<file path="config.mk">
export PLATFORM = asap7
export DESIGN_NAME = age_select
export DESIGN_NICKNAME = d
export VERILOG_FILES = /design/src/rtl/age_select_pkg.sv /design/src/rtl/age_select_age_matrix.sv /design/src/rtl/age_select.sv
export SDC_FILE = /design/constraint.sdc
export NUM_CORES = 1
export LEC_CHECK = 0
export ABC_AREA = 1
export BUFFER_PORTS_ARGS = -buffer_cell BUFx2_ASAP7_75t_R
export CAP_MARGIN = 25
export CORE_UTILIZATION = 41
export CORNER = TC
export DETAILED_ROUTE_END_ITERATION = 7
export PLACE_DENSITY = 0.72
export SLEW_MARGIN = 5
export SYNTH_ARGS = -nofsm -noshare
export SYNTH_HDL_FRONTEND = slang
export SYNTH_SLANG_ARGS = --single-unit
</file>
<file path="constraint.sdc">
# times in ps, capacitances in fF
create_clock -name clk -period 890 [get_ports clk]
set_clock_uncertainty 5 [all_clocks]
set_input_delay 222.5 -clock clk [delete_from_list [all_inputs] [get_ports clk]]
set_output_delay 222.5 -clock clk [all_outputs]
set_load 3 [all_outputs]
</file>
<file path="src/rtl/age_select_pkg.sv">
// Shared backend types for the reservation-station select path.
package age_select_pkg;

  localparam int unsigned RS_ENTRIES = 8;
  localparam int unsigned NUM_FUS    = 1;
  localparam int unsigned RS_IDX_W   = $clog2(RS_ENTRIES);

  typedef logic [RS_IDX_W-1:0] rs_idx_t;

endpackage

</file>
<file path="src/rtl/age_select_age_matrix.sv">
// Age matrix over RS entries: tracks allocation order and picks the oldest
// requesting entry as a one-hot vector.
module age_matrix #(
  parameter int unsigned N = age_select_pkg::RS_ENTRIES
) (
  input  logic                     clk,
  input  logic                     rst_n,
  input  logic                     i_alloc_valid,
  input  age_select_pkg::rs_idx_t  i_alloc_entry,
  input  logic                     i_retire_valid,
  input  age_select_pkg::rs_idx_t  i_retire_entry,
  input  logic [N-1:0]             i_eff,
  output logic [N-1:0]             o_entry_valid,
  output logic [N-1:0]             o_oldest_c
);
  import age_select_pkg::*;

  logic [N-1:0]          r_entry_valid;
  logic [N-1:0][N-1:0]   r_older;
  logic [N-1:0]          w_valid_nxt;
  logic [N-1:0][N-1:0]   w_older_nxt;
  logic [N-1:0]          w_win;
  logic                  w_retire_apply;
  logic                  w_found;

  // A same-index alloc overrides the retire.
  assign w_retire_apply = i_retire_valid &&
                          !(i_alloc_valid && (i_alloc_entry == i_retire_entry));

  always_comb begin
    w_valid_nxt = r_entry_valid;
    w_older_nxt = r_older;
    if (i_alloc_valid) begin
      w_valid_nxt[i_alloc_entry] = 1'b1;
      for (int i = 0; i < int'(N); i++) begin
        w_older_nxt[i_alloc_entry][i] = 1'b0;
        if (rs_idx_t'(i) != i_alloc_entry) begin
          w_older_nxt[i][i_alloc_entry] = r_entry_valid[i];
        end
      end
    end
    if (w_retire_apply) begin
      w_valid_nxt[i_retire_entry] = 1'b0;
      for (int i = 0; i < int'(N); i++) begin
        w_older_nxt[i_retire_entry][i] = 1'b0;
        w_older_nxt[i][i_retire_entry] = 1'b0;
      end
    end
  end

  always_ff @(posedge clk or negedge rst_n) begin
    if (!rst_n) begin
      r_entry_valid <= '0;
      r_older       <= '0;
    end else begin
      r_entry_valid <= w_valid_nxt;
      r_older       <= w_older_nxt;
    end
  end

  // Entry wins when no older entry is also requesting; lowest index breaks ties.
  always_comb begin
    w_win      = i_eff;
    o_oldest_c = '0;
    w_found    = 1'b0;
    for (int i = 0; i < int'(N); i++) begin
      for (int j = 0; j < int'(N); j++) begin
        if (i_eff[j] && r_older[j][i]) begin
          w_win[i] = 1'b0;
        end
      end
    end
    for (int i = 0; i < int'(N); i++) begin
      if (w_win[i] && !w_found) begin
        o_oldest_c[i] = 1'b1;
        w_found       = 1'b1;
      end
    end
  end

  assign o_entry_valid = r_entry_valid;

endmodule

</file>
<file path="src/rtl/age_select.sv">
// Oldest-first select for a reservation station, feeding a single issue
// register with a valid/ready handshake and a handshake counter.
module age_select #(
  parameter int unsigned RS_ENTRIES = age_select_pkg::RS_ENTRIES,
  parameter int unsigned CNT_W      = 32
) (
  input  logic                     clk,
  input  logic                     rst,
  input  logic                     alloc_valid,
  input  age_select_pkg::rs_idx_t  alloc_entry,
  input  logic [RS_ENTRIES-1:0]    reqs,
  input  logic                     retire_valid,
  input  age_select_pkg::rs_idx_t  retire_entry,
  input  logic                     issue_ready,
  output logic                     grant_valid,
  output age_select_pkg::rs_idx_t  grant,
  output logic                     issue_valid,
  output age_select_pkg::rs_idx_t  issue_entry,
  output logic [CNT_W-1:0]         issue_count
);
  import age_select_pkg::*;

  logic [RS_ENTRIES-1:0] w_entry_valid;
  logic [RS_ENTRIES-1:0] w_eff;
  logic [RS_ENTRIES-1:0] w_oldest;
  rs_idx_t               w_win_idx;
  logic                  w_free;
  logic                  w_handshake;
  logic                  r_issue_valid;
  rs_idx_t               r_issue_entry;
  logic [CNT_W-1:0]      r_issue_count;

  age_matrix #(.N(RS_ENTRIES)) u_age_matrix (
    .clk            (clk),
    .rst_n          (rst),
    .i_alloc_valid  (alloc_valid),
    .i_alloc_entry  (alloc_entry),
    .i_retire_valid (retire_valid),
    .i_retire_entry (retire_entry),
    .i_eff          (w_eff),
    .o_entry_valid  (w_entry_valid),
    .o_oldest_c     (w_oldest)
  );

  assign w_eff       = reqs & w_entry_valid;
  assign w_free      = !r_issue_valid || issue_ready;
  assign w_handshake = r_issue_valid && issue_ready;

  // One-hot to index encode.
  always_comb begin
    w_win_idx = '0;
    for (int i = 0; i < int'(RS_ENTRIES); i++) begin
      if (w_oldest[i]) begin
        w_win_idx = w_win_idx | rs_idx_t'(i);
      end
    end
  end

  assign grant_valid = (|w_eff) && w_free;
  assign grant       = grant_valid ? w_win_idx : '0;

  always_ff @(posedge clk or negedge rst) begin
    if (!rst) begin
      r_issue_valid <= 1'b0;
      r_issue_entry <= '0;
      r_issue_count <= '0;
    end else begin
      if (grant_valid) begin
        r_issue_valid <= 1'b1;
        r_issue_entry <= grant;
      end else if (w_handshake) begin
        r_issue_valid <= 1'b0;
      end
      r_issue_count <= r_issue_count + CNT_W'(w_handshake);
    end
  end

  assign issue_valid = r_issue_valid;
  assign issue_entry = r_issue_entry;
  assign issue_count = r_issue_count;

endmodule

</file>
==> qor.yml, run 1 <==
outcome:
  status: "finished, final reports clean"
grt:
  grt.overflow.total: 0
  grt_use_total_pct: 8.54
  grt_max_degree: 61
  grt_pass1_vias: 6058
  grt_pass1_wl_um: 3420
clocking:
  htreeDepth: 3
  cts_setup_buffers: 0
  cts_made_buffers: 9
  cts_buffer_depth: 2
  post_cts_resized: 0
  clock-root-buffer: "BUFx4"
  insertion_delay_ps: 70
  hold_buffers: 0
  cts_tree: "done"
  cts.sinks: 108
  clk_pin_slew_ps: 31
sta:
  timing.setup.tns_ps: 0
  fmax_mhz: 1440
  rsz0062_at_grt: "no"
  hold_viol_final: 0
  min_period_over_period_pct: 77.8
  maxSlewViolCount: 0
  max_slew_margin_pct: 36.4
  finalSetupViolations: 0
  tightest_slew_ps: 204
  fin_crit_ps: 692
setup_path:
  cp.required_ps: 663
  cp-end-kind: "output port"
  arrival_ps: 465
  critPathKind: "in -> out"
  cp-start-kind: "primary input"
  crit_fanout: 4
floorplanning:
  io_pins: 59
  fp.dieW_um: 17.8
  num_rows: 58
  fp.coreArea_um2: 247
  start_util_pct: 41.5
  die_area_um2: 317
  dieHeight_um: 17.8
layout:
  drive_gt1_share_pct: 21.9
  antenna-diode-count: 0
  fill_cells: 1247
  stdcell_count: 968
  mostFrequentLayoutCell: "INVx1"
  area_growth_pct: 10.6
  most-common-layout-cells: "115 x INVx1, 108 x DFFASRHQNx1, 108 x TIEHIx1"
  final_area_um2: 113
  nets: 866
synthesis:
  synth-seq-cells: 108
  synth_cells: 699
  yosys_warnings: 1
  synth.cell_area_um2: 102
  postSynthAreaPerCell_um2: 0.147
  synth_cell_types: 38
  async_flop_share_pct: 100
  synth.yosys.seq_area_share_pct: 40.0
  synth_ff_type: "DFFASRHQNx1"
detailed_routing:
  dr.pass1.iters: 4
  wire_per_inst_um: 2.31
  routed_via_density: 7.07
  detail_route.drc_violations: 0
  num_vias: 6847
  drt-total-wl_um: 2230
  drtIter0Drc: 131
  final_antenna_net_count: 0
power_and_ir_drop:
  cellLeakagePower_uw: 0.0739
  internal_power_uw: 225
  ir_drop_mv: 1.91
  seq_power_share_pct: 40.5
  p_switching_uw: 160
  pwr-share-comb_pct: 38.0
  switching_share_pct: 41.5
  p_per_area_nw_per_um2: 3390
  clockPowerShare_pct: 21.5
placed_design:
  place_congestion: 0.601
  place_inst: 952
  hpwl_um: 1670
  io_buffers: 58
  place_area_um2: 111
job:
  cap_violations: 0
min_path:
  hold_class: "reg -> reg"
kinds of logic after synthesis:
kind of cell           count (synthesis)  synth area share [%]
AND/OR/NAND/NOR                      265                  30.0
XOR/XNOR                              22                  3.44
buffers and inverters                153                  8.98
other                                  1                0.0427
flip-flops                           108                  40.0
AO/OA/AOI/OAI                        150                  17.6
stage by stage:
stage               utilization (%)  worst slack (ps)  power, µW  hold WS, ps
floorplan                         -               258        278         50.8
detailed placement             45.1               200        305         55.1
global route                   45.9               184        397         56.0
CTS                            45.9               200        385         53.9
finish                         45.9               198        384         53.2
global placement               45.1               204        304         54.4
cells in the mapped netlist, types with 3 or more instances:
cell type    number  share of area (%)
XOR2x2           22                3.4
BUFx3             3               0.26
BUFx12f           5                1.3
AOI211x1         10                1.7
AND3x1           27                2.3
AOI21x1          20                2.3
AOI221x1          6                1.2
AND4x1            3               0.30
OAI22x1          13                1.9
INVx1           115                4.9
NAND3x1          20                3.1
AO21x1           43                3.7
AND2x2           28                2.4
NOR3x1           14                2.2
OA21x2           20                2.0
OAI21x1           8               0.91
INVx2             7               0.40
DFFASRHQNx1     108                 40
AOI22x1           4               0.57
AO32x1            8               0.91
NOR2x1           62                5.3
AO22x1            5               0.64
BUFx6f            3               0.43
AO221x1          11                1.6
AND2x4            4               0.57
BUFx4f            5               0.57
OR3x1            15                1.3
NAND2x1          62                5.3
OR4x1             3               0.30
NOR2x2            3               0.43
NOR3x2           22                6.3
BUFx2            14                1.0
worst max-delay path, cell delays in order:
cell and delay, ps:
BUFx2 22, INVx1 13, NOR2x1 19, INVx1 34, OAI22x1 21, NOR2x1 14
NAND2x1 16, NAND2x1 24, INVx1 14, NAND2x1 18, NOR2x1 18, BUFx2 26
final timing paths:
kind                                                          from                           endpoint  slack [ps]  cells after the start
max                                                        reqs[7]                           grant[1]         198                     12
min                                     issue_entry[1]$_DFFE_PN0P_         issue_entry[1]$_DFFE_PN0P_          53                      1
max reg2reg                u_age_matrix.o_entry_valid[0]$_DFF_PN0_         issue_entry[1]$_DFFE_PN0P_         528                     10
min reg2reg                             issue_entry[1]$_DFFE_PN0P_         issue_entry[1]$_DFFE_PN0P_          53                      1
max in group asynchronous                                      rst  u_age_matrix.r_older[0]$_DFF_PN0_         560                      2
min in group asynchronous                                      rst          issue_count[27]$_DFF_PN0_         164                      1
state kept, by name, indices dropped and copies added, names as in the netlist:
signal,cells
issue_count,32
u_age_matrix.r_older,64
issue_valid,1
u_age_matrix.o_entry_valid,8
issue_entry,3
area by class of cell:
cell class | instances | area (µm²) | area share (%)
Clock buffer | 13 | 1.47 | 1.30
Tap cell | 116 | 3.38 | 2.99
Timing Repair Buffer | 60 | 4.42 | 3.90
Tie cell | 108 | 4.72 | 4.17
Multi-Input combinational cell | 437 | 52.2 | 46.1
Clock inverter | 3 | 0.539 | 0.476
Sequential cell | 108 | 40.9 | 36.1
Inverter | 123 | 5.58 | 4.93
power groups by stage:
stage | Combinational [µW] | Sequential [µW] | Clock [µW]
4_1_cts | 146 | 156 | 83.4
6_report | 146 | 156 | 82.7
5_1_grt | 153 | 157 | 87.0
3_5_place_dp | 146 | 159 | 0
2_1_floorplan | 127 | 151 | 0
3_3_place_gp | 145 | 159 | 0
per-layer routing:
layer | wire [µm] | track usage [%]
M2 | 857 | 21.4
M3 | 1060 | 16.5
M4 | 266 | 2.31
M5 | 44 | 1.64
M6 | 5 | 0
M7 | 0 | 0
No activity file was read; power rests on OpenSTA's default activity.
==> inputs of run 2 (changes only) <==
--- a/config.mk
+++ b/config.mk
@@ -11,7 +11,7 @@
 export CORE_UTILIZATION = 41
 export CORNER = TC
 export DETAILED_ROUTE_END_ITERATION = 7
-export PLACE_DENSITY = 0.72
+export PLACE_DENSITY = 0.74
 export SLEW_MARGIN = 5
 export SYNTH_ARGS = -nofsm -noshare
 export SYNTH_HDL_FRONTEND = slang
==> constraint.sdc (replaced) <==
# times in ps, capacitances in fF
create_clock -name clk -period 606 [get_ports clk]
set_clock_uncertainty 5 [all_clocks]
set_input_delay 151.5 -clock clk [delete_from_list [all_inputs] [get_ports clk]]
set_output_delay 151.5 -clock clk [all_outputs]
set_load 3 [all_outputs]
==> qor.yml, run 2 (synthesis results as in run 1) <==
grt:
  grt_pass1_wl_um: 3470
  grt_pass1_vias: 6215
  grt.overflow.total: 0
  grt_max_degree: 73
  grt_use_total_pct: 8.65
setup_path:
  path_cells: "INVx2 -> NAND2x1 -> OAI22x1 -> NOR2x1 -> NAND2x1 -> NAND2x1 -> AOI21x1 -> AOI21x1 -> NOR2x1 -> BUFx2"
  rrSetupSlack_ps: 269
  cp-end-kind: "output port"
  cp.required_ps: 450
  critPathKind: "reg -> out"
  path_buf_inv: 2
  critPathMaxStageDelay_ps: 97
  arrival_ps: 416
  cpMaxStageDelayCell: "DFFASRHQNx1"
  cp-start-kind: "register"
  crit_family: "simple AND/OR/NAND/NOR gates"
  cpMostUsedCell: "NAND2x1"
  crit_fanout: 7
floorplanning:
  dieHeight_um: 17.8
  fp.coreArea_um2: 247
  fp.dieW_um: 17.8
  die_area_um2: 317
  io_pins: 59
  num_rows: 58
  start_util_pct: 41.5
job:
  cap_violations: 0
layout:
  fill_cells: 1218
  drive_gt1_share_pct: 22.6
  largest_register: "u_age_matrix.r_older"
  most-common-layout-cells: "115 x INVx1, 108 x DFFASRHQNx1, 108 x TIEHIx1"
  largest_register_ffs: 64
  mostFrequentLayoutCell: "INVx1"
  fin_util_pct: 46.2
  area_growth_pct: 11.4
  antenna-diode-count: 0
  final_area_um2: 114
  nets: 873
clocking:
  htreeDepth: 3
  post_cts_resized: 0
  hold_buffers: 0
  cts_made_buffers: 9
  cts.sinks: 108
  clock-root-buffer: "BUFx4"
  insertion_delay_ps: 70
  cts_buffer_depth: 2
  cts_setup_buffers: 0
  cts_tree: "done"
  clk_pin_slew_ps: 32
min_path:
  hold_class: "reg -> reg"
detailed_routing:
  num_vias: 7027
  drt-total-wl_um: 2290
  routed_via_density: 7.21
  dr.pass1.iters: 4
  final_antenna_net_count: 0
  detail_route.drc_violations: 0
  drtIter0Drc: 246
  wire_per_inst_um: 2.34
sta:
  fmax_mhz: 1750
  min_period_over_period_pct: 94.5
  whs_ps: 53.8
  maxSlewViolCount: 0
  timing.setup.tns_ps: 0
  rsz0062_at_grt: "no"
  fin_crit_ps: 573
  finalSetupViolations: 0
  tightest_slew_ps: 140
  hold_viol_final: 0
  max_slew_margin_pct: 56.1
placed_design:
  io_buffers: 58
  place_congestion: 0.609
  place_area_um2: 112
  hpwl_um: 1700
power_and_ir_drop:
  p_per_area_nw_per_um2: 4880
  ir_drop_mv: 2.43
  cellLeakagePower_uw: 0.0746
outcome:
  status: "finished, final reports clean"
-- run 2: changes by cell type in the layout (fill, tap and decap cells not counted), moves of 2 or more --
cell          before  now
BUFx3              3    9
BUFx10             2    0
INVx4              1    3
CKINVDCx5p33       0    2
-- run 2: final timing paths --
check                                                         from                                  to  cells after the start
min in group asynchronous                                      rst           issue_count[15]$_DFF_PN0_                      1
hold / removal                          issue_entry[2]$_DFFE_PN0P_          issue_entry[2]$_DFFE_PN0P_                      1
max in group asynchronous                                      rst  u_age_matrix.r_older[46]$_DFF_PN0_                      3
setup reg to reg           u_age_matrix.o_entry_valid[5]$_DFF_PN0_          issue_entry[2]$_DFFE_PN0P_                      8
setup / recovery           u_age_matrix.o_entry_valid[5]$_DFF_PN0_                            grant[0]                     10
hold reg to reg                         issue_entry[2]$_DFFE_PN0P_          issue_entry[2]$_DFFE_PN0P_                      1
-- run 2: metal layers --
layer	track usage (%)	up-vias	wire, µm
M7	0	-	0
M6	0	0	0
M5	1.67	0	39
M4	2.42	38	315
M3	16.5	560	1090
M2	21.9	3956	843
M1	-	2473	-
-- run 2: layout make-up --
class,count,area [µm²],share of cell area (%)
Sequential cell,108,40.9,35.9
Clock buffer,10,0.991,0.869
Tie cell,108,4.72,4.14
Tap cell,116,3.38,2.96
Inverter,123,5.58,4.89
Multi-Input combinational cell,437,52.2,45.8
Clock inverter,6,0.977,0.856
Timing Repair Buffer,67,5.26,4.61
-- run 2: metrics by stage --
| stage | cells | worst slack (ps) | power (µW) |
|---|---|---|---|
| 6_report | 975 | 33.1 | 557 |
| 4_1_cts | 974 | 39.7 | 556 |
| 3_3_place_gp | 958 | 61.6 | 448 |
| 5_1_grt | 975 | 22.6 | 575 |
| 3_5_place_dp | 958 | 58.9 | 450 |
| 2_1_floorplan | 806 | 116 | 408 |
-- run 2: power by group --
group / total, µW / switching [µW] / internal [µW]
combinational: 220 / 133 / 87.6
sequential: 226 / 29.3 / 197
clock: 110 / 75.8 / 34.3
total: 557 / 238 / 319
-- run 2: worst register-to-register path, stage by stage (launching register included) --
cell	delay, ps
DFFASRHQNx1	97
INVx2	44
NAND2x1	42
OAI22x1	24
NOR2x1	17
NAND2x1	26
NAND2x1	20
OR2x2	30
OAI22x1	13
==> inputs of run 3 (changes only) <==
--- a/config.mk
+++ b/config.mk
@@ -8,10 +8,12 @@
 export ABC_AREA = 1
 export BUFFER_PORTS_ARGS = -buffer_cell BUFx2_ASAP7_75t_R
 export CAP_MARGIN = 25
+export CELL_PAD_IN_SITES_DETAIL_PLACEMENT = 0
+export CELL_PAD_IN_SITES_GLOBAL_PLACEMENT = 1
 export CORE_UTILIZATION = 41
 export CORNER = TC
 export DETAILED_ROUTE_END_ITERATION = 7
-export PLACE_DENSITY = 0.74
+export PLACE_DENSITY = 0.85
 export SLEW_MARGIN = 5
 export SYNTH_ARGS = -nofsm -noshare
 export SYNTH_HDL_FRONTEND = slang
==> qor.yml, run 3 (synthesis results as in run 1) <==
outcome:
  status: "finished, final reports clean"
setup_path:
  critPathKind: "reg -> out"
  path_buf_inv: 2
  arrival_ps: 415
  crit_family: "simple AND/OR/NAND/NOR gates"
  cpMaxStageDelayCell: "DFFASRHQNx1"
  cp-start-kind: "register"
  reg2regPathDepth: 9
  crit_fanout: 7
  cp-end-kind: "output port"
  cpMostUsedCell: "NAND2x1"
  cp_num_cells: 10
  path_cells: "INVx2 -> NAND2x1 -> OAI22x1 -> NOR2x1 -> NAND2x1 -> NAND2x1 -> AOI21x1 -> AOI21x1 -> NOR2x1 -> BUFx2"
  cp.required_ps: 450
  critPathMaxStageDelay_ps: 97
detailed_routing:
  num_vias: 6884
  detail_route.drc_violations: 0
  drt-total-wl_um: 2290
  dr.pass1.iters: 4
  final_antenna_net_count: 0
  wl_m3_um: 1100
  wire_per_inst_um: 2.35
  drtIter0Drc: 127
  routed_via_density: 7.07
  wl_m2_um: 849
  wl_m4_um: 283
clocking:
  htreeDepth: 3
  cts_tree: "done"
  cts_setup_buffers: 0
  cts_made_buffers: 9
  cts.sinks: 108
  hold_buffers: 0
  insertion_delay_ps: 71
  cts_buffer_depth: 2
  clk_pin_slew_ps: 34
  post_cts_resized: 0
  clock-root-buffer: "BUFx4"
layout:
  largest_register: "u_age_matrix.r_older"
  drive_gt1_share_pct: 22.5
  fin_util_pct: 46.3
  stdcell_count: 974
  area_growth_pct: 11.6
  most-common-layout-cells: "115 x INVx1, 108 x DFFASRHQNx1, 108 x TIEHIx1"
  largest_register_ffs: 64
  mostFrequentLayoutCell: "INVx1"
  antenna-diode-count: 0
  nets: 872
  final_area_um2: 114
floorplanning:
  die_area_um2: 317
  fp.dieW_um: 17.8
  fp.coreArea_um2: 247
  start_util_pct: 41.5
  num_rows: 58
  dieHeight_um: 17.8
  io_pins: 59
grt:
  grt_pass1_wl_um: 3470
  grt.overflow.total: 0
  grt_use_total_pct: 8.76
  grt_pass1_vias: 6093
  grt_max_degree: 40
sta:
  fmax_mhz: 1750
  hold_viol_final: 0
  max_slew_margin_pct: 58.7
  min_period_over_period_pct: 94.3
  maxSlewViolCount: 0
  fin_crit_ps: 571
  tightest_slew_ps: 132
  whs_ps: 52.1
  timing.setup.tns_ps: 0
  finalSetupViolations: 0
  rsz0062_at_grt: "no"
placed_design:
  hpwl_um: 1720
  place_area_um2: 112
  place_congestion: 0.590
  io_buffers: 58
  place_inst: 958
power_and_ir_drop:
  p_per_area_nw_per_um2: 5040
  ir_drop_mv: 2.33
  cellLeakagePower_uw: 0.0753
job:
  cap_violations: 0
min_path:
  hold_class: "reg -> reg"
  whs_path_depth: 1
run 3: cell count changes in the layout (fill, tap and decap cells not counted), sizes merged:
cell / before / now
BUF: 77 / 78
INV: 127 / 126
CKINVDC: 2 / 1
run 3: area by class of cell:
type | instances | area [µm²]
fillers | 1269 | 133
multi-input cells | 437 | 52.2
flip-flops and latches | 108 | 40.9
inverters | 123 | 5.58
repair buffers | 66 | 5.23
tie cells | 108 | 4.72
well taps | 116 | 3.38
clock buffers | 12 | 1.53
clock inverters | 4 | 0.656
run 3: worst paths after layout:
kind | start | to | slack [ps]
setup / recovery | u_age_matrix.o_entry_valid[5]$_DFF_PN0_ | grant[0] | 35
hold / removal | issue_entry[2]$_DFFE_PN0P_ | issue_entry[2]$_DFFE_PN0P_ | 52
setup reg to reg | u_age_matrix.o_entry_valid[5]$_DFF_PN0_ | issue_entry[1]$_DFFE_PN0P_ | 269
hold reg to reg | issue_entry[2]$_DFFE_PN0P_ | issue_entry[2]$_DFFE_PN0P_ | 52
max in group asynchronous | rst | u_age_matrix.r_older[54]$_DFF_PN0_ | 406
min in group asynchronous | rst | issue_count[26]$_DFF_PN0_ | 89
run 3: power breakdown:
part,switching [µW],internal [µW]
logic,133,88.0
registers,28.6,197
clock network,77.4,52.3
total,239,337
run 3: stage by stage:
step           setup WS, ps  power, µW
3_3_place_gp           63.4        449
2_1_floorplan           116        408
5_1_grt                17.0        595
6_report               34.8        576
3_5_place_dp           59.6        451
4_1_cts                34.2        576
run 3: layer usage:
layer | share of wire (%) | GRT usage, % | vias to the layer above
M5 | 2.5 | 2.41 | 2
M6 | 0 | 0 | 2
M3 | 48 | 16.9 | 469
M1 | - | - | 2470
M7 | 0.044 | 0 | -
M2 | 37 | 21.6 | 3890
M4 | 12 | 2.17 | 51
